==> src/rtl/disp_fifo.sv <==
// disp_fifo
//   Single-clock pixel buffer sitting directly behind the AXI display read
//   controller. Every R-channel beat is captured because the controller ties
//   RREADY to RVALID and cannot be back-pressured. The pixel-output stage pops
//   24-bit RGB words with one cycle of read latency.
//
// Parameters
//   DATA_W       R-channel data width; word = {pad, R[7:0], G[7:0], B[7:0]}
//   DEPTH        storage words, power of 2, at least 2*BURST_WORDS
//   BURST_WORDS  beats per AXI burst
//
// Ports
//   ACLK       in   clock, rising edge
//   ARST       in   synchronous active-high reset
//   RDATA      in   AXI read data
//   RVALID     in   beat present
//   RREADY     in   controller's ready (observed only)
//   FIFOREADY  out  room for one more complete burst
//   FLUSH      in   frame-start clear pulse
//   PIXRD      in   pop request from the pixel stage
//   PIXDATA    out  popped pixel {R,G,B}
//   PIXVALID   out  PIXDATA was updated this cycle
//   LEVEL      out  number of stored words
//   OVERFLOW   out  sticky: beat arrived while full
//   UNDERFLOW  out  sticky: pop requested while empty

module disp_fifo #(
  parameter int DATA_W      = 32,
  parameter int DEPTH       = 128,
  parameter int BURST_WORDS = 32,
  localparam int PTR_W      = $clog2(DEPTH)
) (
  input  logic              ACLK,
  input  logic              ARST,
  input  logic [DATA_W-1:0] RDATA,
  input  logic              RVALID,
  input  logic              RREADY,
  output logic              FIFOREADY,
  input  logic              FLUSH,
  input  logic              PIXRD,
  output logic [23:0]       PIXDATA,
  output logic              PIXVALID,
  output logic [PTR_W:0]    LEVEL,
  output logic              OVERFLOW,
  output logic              UNDERFLOW
);

  localparam logic [PTR_W:0] FULL_LEVEL  = (PTR_W+1)'(DEPTH);
  // The controller samples FIFOREADY on RLAST before that beat is counted,
  // hence the extra word of margin below one full burst of headroom.
  localparam logic [PTR_W:0] READY_LIMIT = (PTR_W+1)'(DEPTH - BURST_WORDS - 1);

  logic [PTR_W-1:0] wr_ptr;
  logic [PTR_W-1:0] rd_ptr;
  logic [PTR_W:0]   level;
  logic [23:0]      mem [DEPTH];

  logic wr_req;
  logic pop;
  logic wr_ok;
  logic mem_we;

  // Only the RGB bytes are stored; the pad byte of each beat is dropped here.
  logic unused_rdata_hi;
  assign unused_rdata_hi = ^RDATA[DATA_W-1:24];

  assign wr_req = RVALID & RREADY;
  assign pop    = PIXRD & (level != '0);
  // When full, a same-cycle pop frees the slot at rd_ptr (== wr_ptr) and the
  // RAM's read-before-write behaviour returns the old word to the reader.
  assign wr_ok  = wr_req & ((level != FULL_LEVEL) | pop);
  assign mem_we = wr_ok & ~FLUSH & ~ARST;

  // Storage array kept free of reset so it maps onto a simple dual-port RAM.
  always_ff @(posedge ACLK) begin
    if (mem_we) begin
      mem[wr_ptr] <= RDATA[23:0];
    end
  end

  always_ff @(posedge ACLK) begin
    if (ARST) begin
      wr_ptr    <= '0;
      rd_ptr    <= '0;
      level     <= '0;
      PIXDATA   <= '0;
      PIXVALID  <= 1'b0;
      OVERFLOW  <= 1'b0;
      UNDERFLOW <= 1'b0;
    end else if (FLUSH) begin
      // Frame start: discard everything, but leave the last pixel on PIXDATA.
      wr_ptr    <= '0;
      rd_ptr    <= '0;
      level     <= '0;
      PIXVALID  <= 1'b0;
      OVERFLOW  <= 1'b0;
      UNDERFLOW <= 1'b0;
    end else begin
      PIXVALID <= pop;
      if (wr_ok) begin
        wr_ptr <= wr_ptr + 1'b1;
      end
      if (pop) begin
        rd_ptr  <= rd_ptr + 1'b1;
        PIXDATA <= mem[rd_ptr];
      end
      case ({wr_ok, pop})
        2'b10:   level <= level + 1'b1;
        2'b01:   level <= level - 1'b1;
        default: level <= level;
      endcase
      if (wr_req & ~wr_ok) begin
        OVERFLOW <= 1'b1;
      end
      if (PIXRD & (level == '0)) begin
        UNDERFLOW <= 1'b1;
      end
    end
  end

  assign LEVEL     = level;
  assign FIFOREADY = (level <= READY_LIMIT);

endmodule

==> config.mk <==
export PLATFORM = ihp-sg13g2
export DESIGN_NAME = disp_fifo
export DESIGN_NICKNAME = d
export VERILOG_FILES = /design/src/rtl/disp_fifo.sv
export SDC_FILE = /design/constraint.sdc
export NUM_CORES = 2
export LEC_CHECK = 0
export ABC_AREA = 1
export BUFFER_PORTS_ARGS = -buffer_cell sg13g2_buf_2
export CAP_MARGIN = 20
export CORE_MARGIN = 22
export CORE_UTILIZATION = 55
export CTS_BUF_LIST = sg13g2_buf_2 sg13g2_buf_4 sg13g2_buf_8
export DETAILED_ROUTE_END_ITERATION = 8
export GPL_ROUTABILITY_DRIVEN = 0
export PLACE_DENSITY = 0.73
export SYNTH_ARGS = -nofsm -noshare
export SYNTH_HDL_FRONTEND = slang
export SYNTH_SLANG_ARGS = --single-unit
==> constraint.sdc <==
create_clock -name ACLK -period 2.1 [get_ports ACLK]
set_input_delay 0.21 -clock ACLK [delete_from_list [all_inputs] [get_ports ACLK]]
set_output_delay 0.21 -clock ACLK [all_outputs]
set_load 0.01 [all_outputs]
==> ihp-sg13g2_excerpts/config.mk <==
# Some lines of ihp-sg13g2/config.mk
# A value set with ?= is a default, which the design's own settings replace.
export DONT_USE_CELLS += \
sg13g2_lgcp_1 \
sg13g2_sighold \
sg13g2_slgcp_1 \
sg13g2_dfrbp_2
export IO_PLACER_V ?= Metal2
export IO_PLACER_H ?= Metal3
export MIN_ROUTING_LAYER    ?= Metal2
export MAX_ROUTING_LAYER    ?= Metal5
==> ihp-sg13g2_excerpts/tech.lef <==
# Some lines of ihp-sg13g2/lef/sg13g2_tech.lef
LAYER Metal2
  TYPE ROUTING ;
  DIRECTION VERTICAL ;
  PITCH 0.48 ;
  WIDTH 0.20 ;
END Metal2
LAYER Metal3
  TYPE ROUTING ;
  DIRECTION HORIZONTAL ;
  PITCH 0.42 ;
  WIDTH 0.20 ;
END Metal3
LAYER Metal4
  TYPE ROUTING ;
  DIRECTION VERTICAL ;
  PITCH 0.48 ;
  WIDTH 0.20 ;
END Metal4
LAYER Metal5
  TYPE ROUTING ;
  DIRECTION HORIZONTAL ;
  PITCH 0.42 ;
  WIDTH 0.20 ;
END Metal5
# Some lines of ihp-sg13g2/lef/sg13g2_stdcell.lef
SITE CoreSite
  CLASS CORE ;
  SIZE 0.48 BY 3.78 ;
END CoreSite
==> ihp-sg13g2_excerpts/setRC.tcl <==
# Some lines of ihp-sg13g2/setRC.tcl
# Resistance in kohm and capacitance in pF, per um of wire. Final timing uses extracted values instead.
set_layer_rc -layer Metal2 -resistance 2.53519E-03 -capacitance 1.69121E-04
set_layer_rc -layer Metal3 -resistance 1.54329E-03 -capacitance 1.82832E-04
set_layer_rc -layer Metal4 -resistance 6.31424E-04 -capacitance 1.66454E-04
set_layer_rc -layer Metal5 -resistance 6.84051E-04 -capacitance 8.57431E-05
set_wire_rc -signal -resistance 2.07259E-03 -capacitance 1.73072E-04
set_wire_rc -clock -resistance 2.48603E-03 -capacitance 1.44812E-04
==> ihp-sg13g2_excerpts/cells.lib <==
/* Excerpt of the cell library that the flow read, with its values unchanged. Cells: for some kinds
   of gate, the type with the most total area after synthesis. It also covers part of the worst
   setup path after layout. Delay tables are given for some arcs of that path, cut to the rows and
   columns near its slews and loads. Of an arc's conditions, only those that set its delay on the
   path are kept. The other tables are samples, cut to their first index points. Other cells,
   attributes and tables are omitted. */
/* ihp-sg13g2/lib/sg13g2_stdcell_typ_1p20V_25C.lib */
library (sg13g2_stdcell_typ_1p20V_25C) {
  delay_model : table_lookup;
  capacitive_load_unit (1,pf);
  leakage_power_unit : "1pW";
  time_unit : "1ns";
  voltage_unit : "1V";
  nom_temperature : 25;
  nom_voltage : 1.2;
  operating_conditions (sg13g2_stdcell_typ_1p20V_25C) {
    process : 1;
    temperature : 25;
    voltage : 1.2;
  }
  lu_table_template (TIMING_DELAY_7x7ds1) {
    variable_1 : input_net_transition;
    variable_2 : total_output_net_capacitance;
  }
  power_lut_template (passive_POWER_7x1ds1) {
    variable_1 : input_transition_time;
  }
  cell (sg13g2_a21oi_1) {
    area : 9.072;
    cell_leakage_power : 114.477;
    pin (Y) {
      direction : "output";
      function : "!((A1*A2)+B1)";
      max_capacitance : 0.3;
    }
    pin (A1) {
      direction : "input";
      capacitance : 0.00301392;
    }
    pin (A2) {
      direction : "input";
      capacitance : 0.00304949;
    }
    pin (B1) {
      direction : "input";
      capacitance : 0.00287829;
    }
  }
  cell (sg13g2_a22oi_1) {
    area : 10.8486;
    pin (Y) {
      direction : "output";
      function : "!((A1*A2)+(B1*B2))";
      max_capacitance : 0.3;
      timing () {
        related_pin : "B2";
        timing_sense : negative_unate;
        timing_type : combinational;
        when : "(A1 * !A2)";
        cell_fall (TIMING_DELAY_7x7ds1) {
          index_1 ("0.0186, 0.0966");
          index_2 ("0.001, 0.0234, 0.039");
          values ( \
            "0.0346027, 0.128508, 0.192537", \
            "0.0598503, 0.170419, 0.23514" \
          );
        }
      }
    }
    pin (A1) {
      direction : "input";
      capacitance : 0.00310361;
    }
    pin (A2) {
      direction : "input";
      capacitance : 0.00309569;
    }
    pin (B1) {
      direction : "input";
      capacitance : 0.00303787;
    }
    pin (B2) {
      direction : "input";
      capacitance : 0.00301539;
    }
  }
  cell (sg13g2_buf_8) {
    area : 23.5872;
    cell_leakage_power : 692.69;
    pin (X) {
      direction : "output";
      function : "A";
      max_capacitance : 2.4;
      timing () {
        related_pin : "A";
        timing_sense : positive_unate;
        timing_type : combinational;
        cell_fall (TIMING_DELAY_7x7ds1) {
          index_1 ("0.0186, 0.0966");
          index_2 ("0.001, 0.1872, 0.312");
          values ( \
            "0.0630408, 0.128584, 0.164302", \
            "0.100198, 0.166951, 0.202729" \
          );
        }
      }
    }
    pin (A) {
      direction : "input";
      capacitance : 0.00856578;
    }
  }
  cell (sg13g2_dfrbpq_1) {
    area : 48.9888;
    cell_leakage_power : 510.516;
    pin (Q) {
      direction : "output";
      function : "IQ";
      max_capacitance : 0.3;
    }
    pin (CLK) {
      direction : "input";
      capacitance : 0.00276968;
      internal_power () {
        rise_power (passive_POWER_7x1ds1) {
          index_1 ("0.0186, 0.0966");
          values ( \
            "0.0110468, 0.0106605" \
          );
        }
      }
    }
    pin (D) {
      direction : "input";
      capacitance : 0.00141962;
    }
    pin (RESET_B) {
      direction : "input";
      capacitance : 0.00508666;
    }
    ff (IQ,IQN) {
      clear : "RESET_B'";
      clocked_on : "CLK";
      next_state : "D";
    }
  }
  cell (sg13g2_dfrbpq_2) {
    area : 50.8032;
    pin (Q) {
      direction : "output";
      function : "IQ";
      max_capacitance : 0.6;
      timing () {
        related_pin : "CLK";
        timing_sense : non_unate;
        timing_type : rising_edge;
        cell_rise (TIMING_DELAY_7x7ds1) {
          index_1 ("0.0186, 0.0966");
          index_2 ("0.001, 0.0468, 0.078");
          values ( \
            "0.167479, 0.239245, 0.282804", \
            "0.205028, 0.276785, 0.320311" \
          );
        }
      }
    }
    pin (CLK) {
      direction : "input";
      capacitance : 0.00277906;
    }
    pin (D) {
      direction : "input";
      capacitance : 0.00142328;
    }
    pin (RESET_B) {
      direction : "input";
      capacitance : 0.00513072;
    }
    ff (IQ,IQN) {
      clear : "RESET_B'";
      clocked_on : "CLK";
      next_state : "D";
    }
  }
  cell (sg13g2_nand2_1) {
    area : 7.2576;
    cell_leakage_power : 81.2456;
    pin (Y) {
      direction : "output";
      function : "!(A*B)";
      max_capacitance : 0.3;
      timing () {
        related_pin : "A";
        timing_sense : negative_unate;
        timing_type : combinational;
        cell_rise (TIMING_DELAY_7x7ds1) {
          index_1 ("0.3294, 0.6408");
          index_2 ("0.001, 0.0234");
          values ( \
            "0.0673349, 0.215685", \
            "0.0822709, 0.29173" \
          );
        }
      }
    }
    pin (A) {
      direction : "input";
      capacitance : 0.00288593;
    }
    pin (B) {
      direction : "input";
      capacitance : 0.00297812;
    }
  }
  cell (sg13g2_nor2_2) {
    area : 10.8864;
    pin (Y) {
      direction : "output";
      function : "!(A+B)";
      max_capacitance : 0.3;
      timing () {
        related_pin : "B";
        timing_sense : negative_unate;
        timing_type : combinational;
        cell_fall (TIMING_DELAY_7x7ds1) {
          index_1 ("0.0186, 0.0966, 0.174");
          index_2 ("0.001, 0.0234");
          values ( \
            "0.0197571, 0.0476104", \
            "0.0386333, 0.0870498", \
            "0.0485818, 0.112864" \
          );
        }
      }
    }
    pin (A) {
      direction : "input";
      capacitance : 0.00580332;
    }
    pin (B) {
      direction : "input";
      capacitance : 0.00560432;
    }
  }
  cell (sg13g2_o21ai_1) {
    area : 9.072;
    cell_leakage_power : 126.64;
    pin (Y) {
      direction : "output";
      function : "!((A1+A2)*B1)";
      max_capacitance : 0.3;
      timing () {
        related_pin : "B1";
        timing_sense : negative_unate;
        timing_type : combinational;
        when : "(!A1 * A2)";
        cell_fall (TIMING_DELAY_7x7ds1) {
          index_1 ("0.0186, 0.0966");
          index_2 ("0.001, 0.0234");
          values ( \
            "0.0305325, 0.125421", \
            "0.0513187, 0.164905" \
          );
        }
      }
    }
    pin (A1) {
      direction : "input";
      capacitance : 0.00337155;
    }
    pin (A2) {
      direction : "input";
      capacitance : 0.0033406;
    }
    pin (B1) {
      direction : "input";
      capacitance : 0.00320963;
    }
  }
}
======== Use of the excerpt's cells after synthesis ========
cells by type
  cell              count  area (um^2)
  dfrbpq_1          3121   152894.0
  o21ai_1           3299   29928.5
  nand2_1           3692   26795.1
  buf_8             320    7547.9
  a21oi_1           662    6005.7
  a22oi_1           311    3373.9
  nor2_2            9      98.0
  other types (29)  5009   48660.4
  total             16423  275303.5

======== Slew, load and delay along the final worst setup path ========
Loads are pin plus wire capacitance. Wire resistance can move a delay away from a plain table lookup.
start of the path
  path kind ............................... register to register
  clock arrival at the launching flip-flop .. 0.6105 ns
arc by arc
  cell      arc       edges         wire delay to the input (ns)  slew at the input (ns)  load capacitance (pF)  cell delay (ns)  output arrival (ns)
  dfrbpq_2  CLK to Q  rise to rise  0.0000                        0.0383                  0.0207                 0.2077           0.8182
  buf_8     A to X    rise to rise  0.0002                        0.0541                  0.0322                 0.0852           0.9036
  nor2_2    B to Y    rise to fall  0.0002                        0.0301                  0.0190                 0.0472           0.9510
  buf_8     A to X    fall to fall  0.0002                        0.0431                  0.0637                 0.0958           1.0470
  buf_16    A to X    fall to fall  0.0015                        0.0390                  0.0748                 0.0844           1.1328
  buf_16    A to X    fall to fall  0.0057                        0.0312                  0.0258                 0.0735           1.2120
  buf_16    A to X    fall to fall  0.0002                        0.0211                  0.0384                 0.0709           1.2831
  a22oi_1   A1 to Y   fall to rise  0.0004                        0.0229                  0.0043                 0.0753           1.3588
  o21ai_1   B1 to Y   rise to fall  0.0000                        0.0778                  0.0082                 0.0814           1.4402
  and2_1    A to X    fall to fall  0.0001                        0.0683                  0.0053                 0.0886           1.5288
  o21ai_1   A2 to Y   fall to rise  0.0000                        0.0276                  0.0105                 0.1292           1.6582
  nand3_1   A to Y    rise to fall  0.0002                        0.1354                  0.0447                 0.3619           2.0202
  nand3_1   A to Y    fall to rise  0.0023                        0.3858                  0.0111                 0.1492           2.1718
  buf_8     A to X    rise to rise  0.0002                        0.1227                  0.0284                 0.1127           2.2846
  nand3_1   C to Y    rise to fall  0.0013                        0.0316                  0.0422                 0.3091           2.5950
  nand2_1   A to Y    fall to rise  0.0018                        0.3628                  0.0040                 0.0896           2.6865
  a22oi_1   B2 to Y   rise to fall  0.0000                        0.0801                  0.0038                 0.0681           2.7546
end of the path
  arrival time ............................ 2.7546 ns
  data required time ...................... 2.5780 ns
  slack ................................... -0.1766 ns

==> flow_summary.yaml <==
worst_setup_path:
  start_kind: "flip-flop"
  required_ns: 2.58
  cpPeakStageDelay_ns: 0.36
  cp-end-kind: "flip-flop"
  reg2reg_depth: 16
  cp_max_fo: 5
  critPathKind: "reg2reg"
  cp_top_family: "simple AND/OR/NAND/NOR gates"
  arrival_ns: 2.75
  cp.depth: 16
  path_cells: "buf_8 > nor2_2 > buf_8 > buf_16 > buf_16 > buf_16 > a22oi_1 > o21ai_1 > and2_1 > o21ai_1 > nand3_1 > nand3_1 > buf_8 > nand3_1 > nand2_1 > a22oi_1"
  slowest_stage: "nand3_1"
  crit_buf_inv: 6
grt:
  grtUsageTotal: 0.147
  grt_max_degree: 17
  first_global_vias: 127000
  grt-ovfl-total: 0
  grt_pass1_wl_mm: 974
  antenna_found_initial: 15
min_path:
  hold_depth: 5
  hold_path.class: "in2reg"
yosys:
  synthMuxAreaShare: 0.000132
  ys_types: 36
  ys_top_cells_by_area: "dfrbpq_1, o21ai_1, nand2_1"
  synth.yosys.seq_area_share: 0.555
  ys_seq_elements: 3121
  synth_compound_area_frac: 0.147
  synth_xor_area_frac: 0.000422
  avgSynthCellArea_um2: 16.8
  syn_area_um2: 275000
  synth_most_common_cell: "nand2_1"
  synthTopCellsByCount: "nand2_1, o21ai_1, dfrbpq_1"
  netlist_instances: 16400
  synthFlopType: "dfrbpq_1"
  synth_top_area_share: 0.555
  synth_top_area_cell: "dfrbpq_1"
  ys_warn_count: 1
  synth_comb_area_leader: "simple AND/OR/NAND/NOR gates"
  yosys.area_share.simple: 0.207
sta:
  fin_skew_ns: 0.0239
  rsz0062_at_grt: "true"
  min_period_ns: 2.28
  fin_ws_ns: -0.177
  setup-violations-final: 11
  finalHoldViolCount: 0
  worst_pin_slew_ns: 0.907
  min_period_over_period: 1.08
  fin_setup_tns_ns: -0.820
  slew_headroom: 0.638
  maxSlewViolCount: 0
  drv_fanout: 6
  fmax_mhz: 439
cts:
  htreeDepth: 6
  cts_sinks: 3121
  clockBufferDepth: 4
  cts_root_buf: "buf_8"
  cts_buffers: 460
  cts_tree: "done"
  insertion_delay_ns: 0.61
  cts.clk_slew.worst_paths_ns: 0.04
detailed_routing:
  ant_nets: 0
  dr.first_iter.drc_count: 9495
  drc: 0
  wl_metal4_mm: 44.9
  wirelength_mm: 675
  wl_metal2_mm: 320
  drtPass1Iterations: 5
  wl_metal3_mm: 306
  topRoutingLayerUsed: "Metal5"
  num_vias: 131000
  wl_per_cell_um: 31.1
  routed_via_density: 6.05
floorplanning:
  dieArea_um2: 565000
  std_cell_rows: 186
  initial_utilization: 0.554
  fp.dieH_um: 752
  core_area_um2: 497000
  die_x_um: 752
  pin_count: 74
  taps: 0
power:
  swShare: 0.163
  leakage_uw: 12.6
  p_switching_uw: 19700
  p_per_area_nw_per_um2: 370
  ir_worst_vdd_v: 0.0166
  internal_power_uw: 101000
  seq_power_share: 0.671
  combinationalPowerShare: 0.051
  p_clk_frac: 0.279
finish:
  stdcell_count: 21700
  fin_nets: 21700
  area_growth_pct: 18.1
  layout-drive-gt1-share: 0.109
job:
  maxCapViolCount: 0
placement:
  dp_cells: 21100
  hpwl_mm: 519
  io_buffers: 65
run_status:
  violations: "max-fanout violations, negative setup slack"
  status: "finished with violations"
[state kept, by name, indices dropped and copies added, names as in the netlist]
register   flops
PIXVALID       1
wr_ptr         7
LEVEL          8
UNDERFLOW      1
PIXDATA       24
mem         3072
OVERFLOW       1
rd_ptr         7
[cell families after synthesis]
family / count (synthesis)
XOR/XNOR: 8
AO/OA/AOI/OAI: 4344
multiplexers: 2
AND/OR/NAND/NOR: 7035
buffers and inverters: 1912
other: 1
flip-flops: 3121
[worst reg2reg max path: cells and delay by family (launching register included)]
kind	cells	stage delay [ns]
DFF	1	0.21
buffers and inverters	6	0.54
AOI/OAI and AO/OA	4	0.36
and+or+nand+nor	6	1.05
[metrics by stage]
step / hold WS (ns) / setup slack, ns / total power, µW / utilization / cell area [µm²]
floorplan: 0.265 / 0.513 / 84800 / - / 298000
global placement: 0.274 / -0.378 / 87300 / 0.621 / 309000
detailed placement: 0.278 / -0.508 / 87300 / 0.621 / 309000
CTS: 0.0251 / -0.0902 / 120000 / 0.649 / 323000
global route: 0.00415 / -0.239 / 123000 / 0.654 / 325000
finish: 0.101 / -0.177 / 120000 / 0.654 / 325000
[placed cells by master, fill, tap and decap left out, types with 17 or more instances in the layout]
cell / count
a21oi_1: 603
a21oi_2: 60
a221oi_1: 60
a22oi_1: 311
buf_1: 1739
buf_16: 77
buf_2: 770
buf_4: 477
buf_8: 854
dfrbpq_1: 3117
dlygate4sd3_1: 19
inv_1: 112
nand2_1: 3659
nand2_2: 55
nand2b_1: 1303
nand3_1: 1762
nor2_1: 108
nor2_2: 17
nor3_1: 62
nor3_2: 26
o21ai_1: 3299
tiehi: 3121
[power groups by stage]
stage,Sequential [µW],Combinational (µW),Clock [µW]
2_1_floorplan,81600,3240,0
5_1_grt,80700,6630,35300
3_5_place_dp,81600,5670,0
3_3_place_gp,81600,5620,0
6_report,80800,6090,33500
4_1_cts,80800,5810,33200
[routing by layer]
| metal | track usage | up-vias |
|---|---|---|
| Metal1 | - | 65100 |
| Metal2 | 0.340 | 60900 |
| Metal5 | 0.00110 | - |
| Metal4 | 0.00901 | 159 |
| Metal3 | 0.245 | 5226 |
[final timing paths]
path / start / endpoint / slack [ns]
worst max-delay path: rd_ptr[0] / PIXDATA[18] / -0.18
worst min-delay path: RDATA[23] / mem[45][23] / 0.10
worst max register to register: rd_ptr[0] / PIXDATA[18] / -0.18
worst min register to register: mem[101][16] / mem[101][16] / 0.29
[area by class of cell]
cell class              count  area (µm²)
diodes                     11        59.9
clock buffers             517       12200
clock inverters             3        21.8
fillers                 24400      172000
inverters                 120         735
multi-input cells       11400       98200
flip-flops and latches   3121      153000
tie cells                3121       22700
repair buffers           3419       38300
[timing repair]
item,CTS,global route
hold buffers,19,0
setup endpoints to repair,160,900
resized for setup,200,352
setup buffers,24,48
pin swaps,93,205
hold endpoints to repair,65,0
Note: power is estimated with default switching activity, not from simulation.
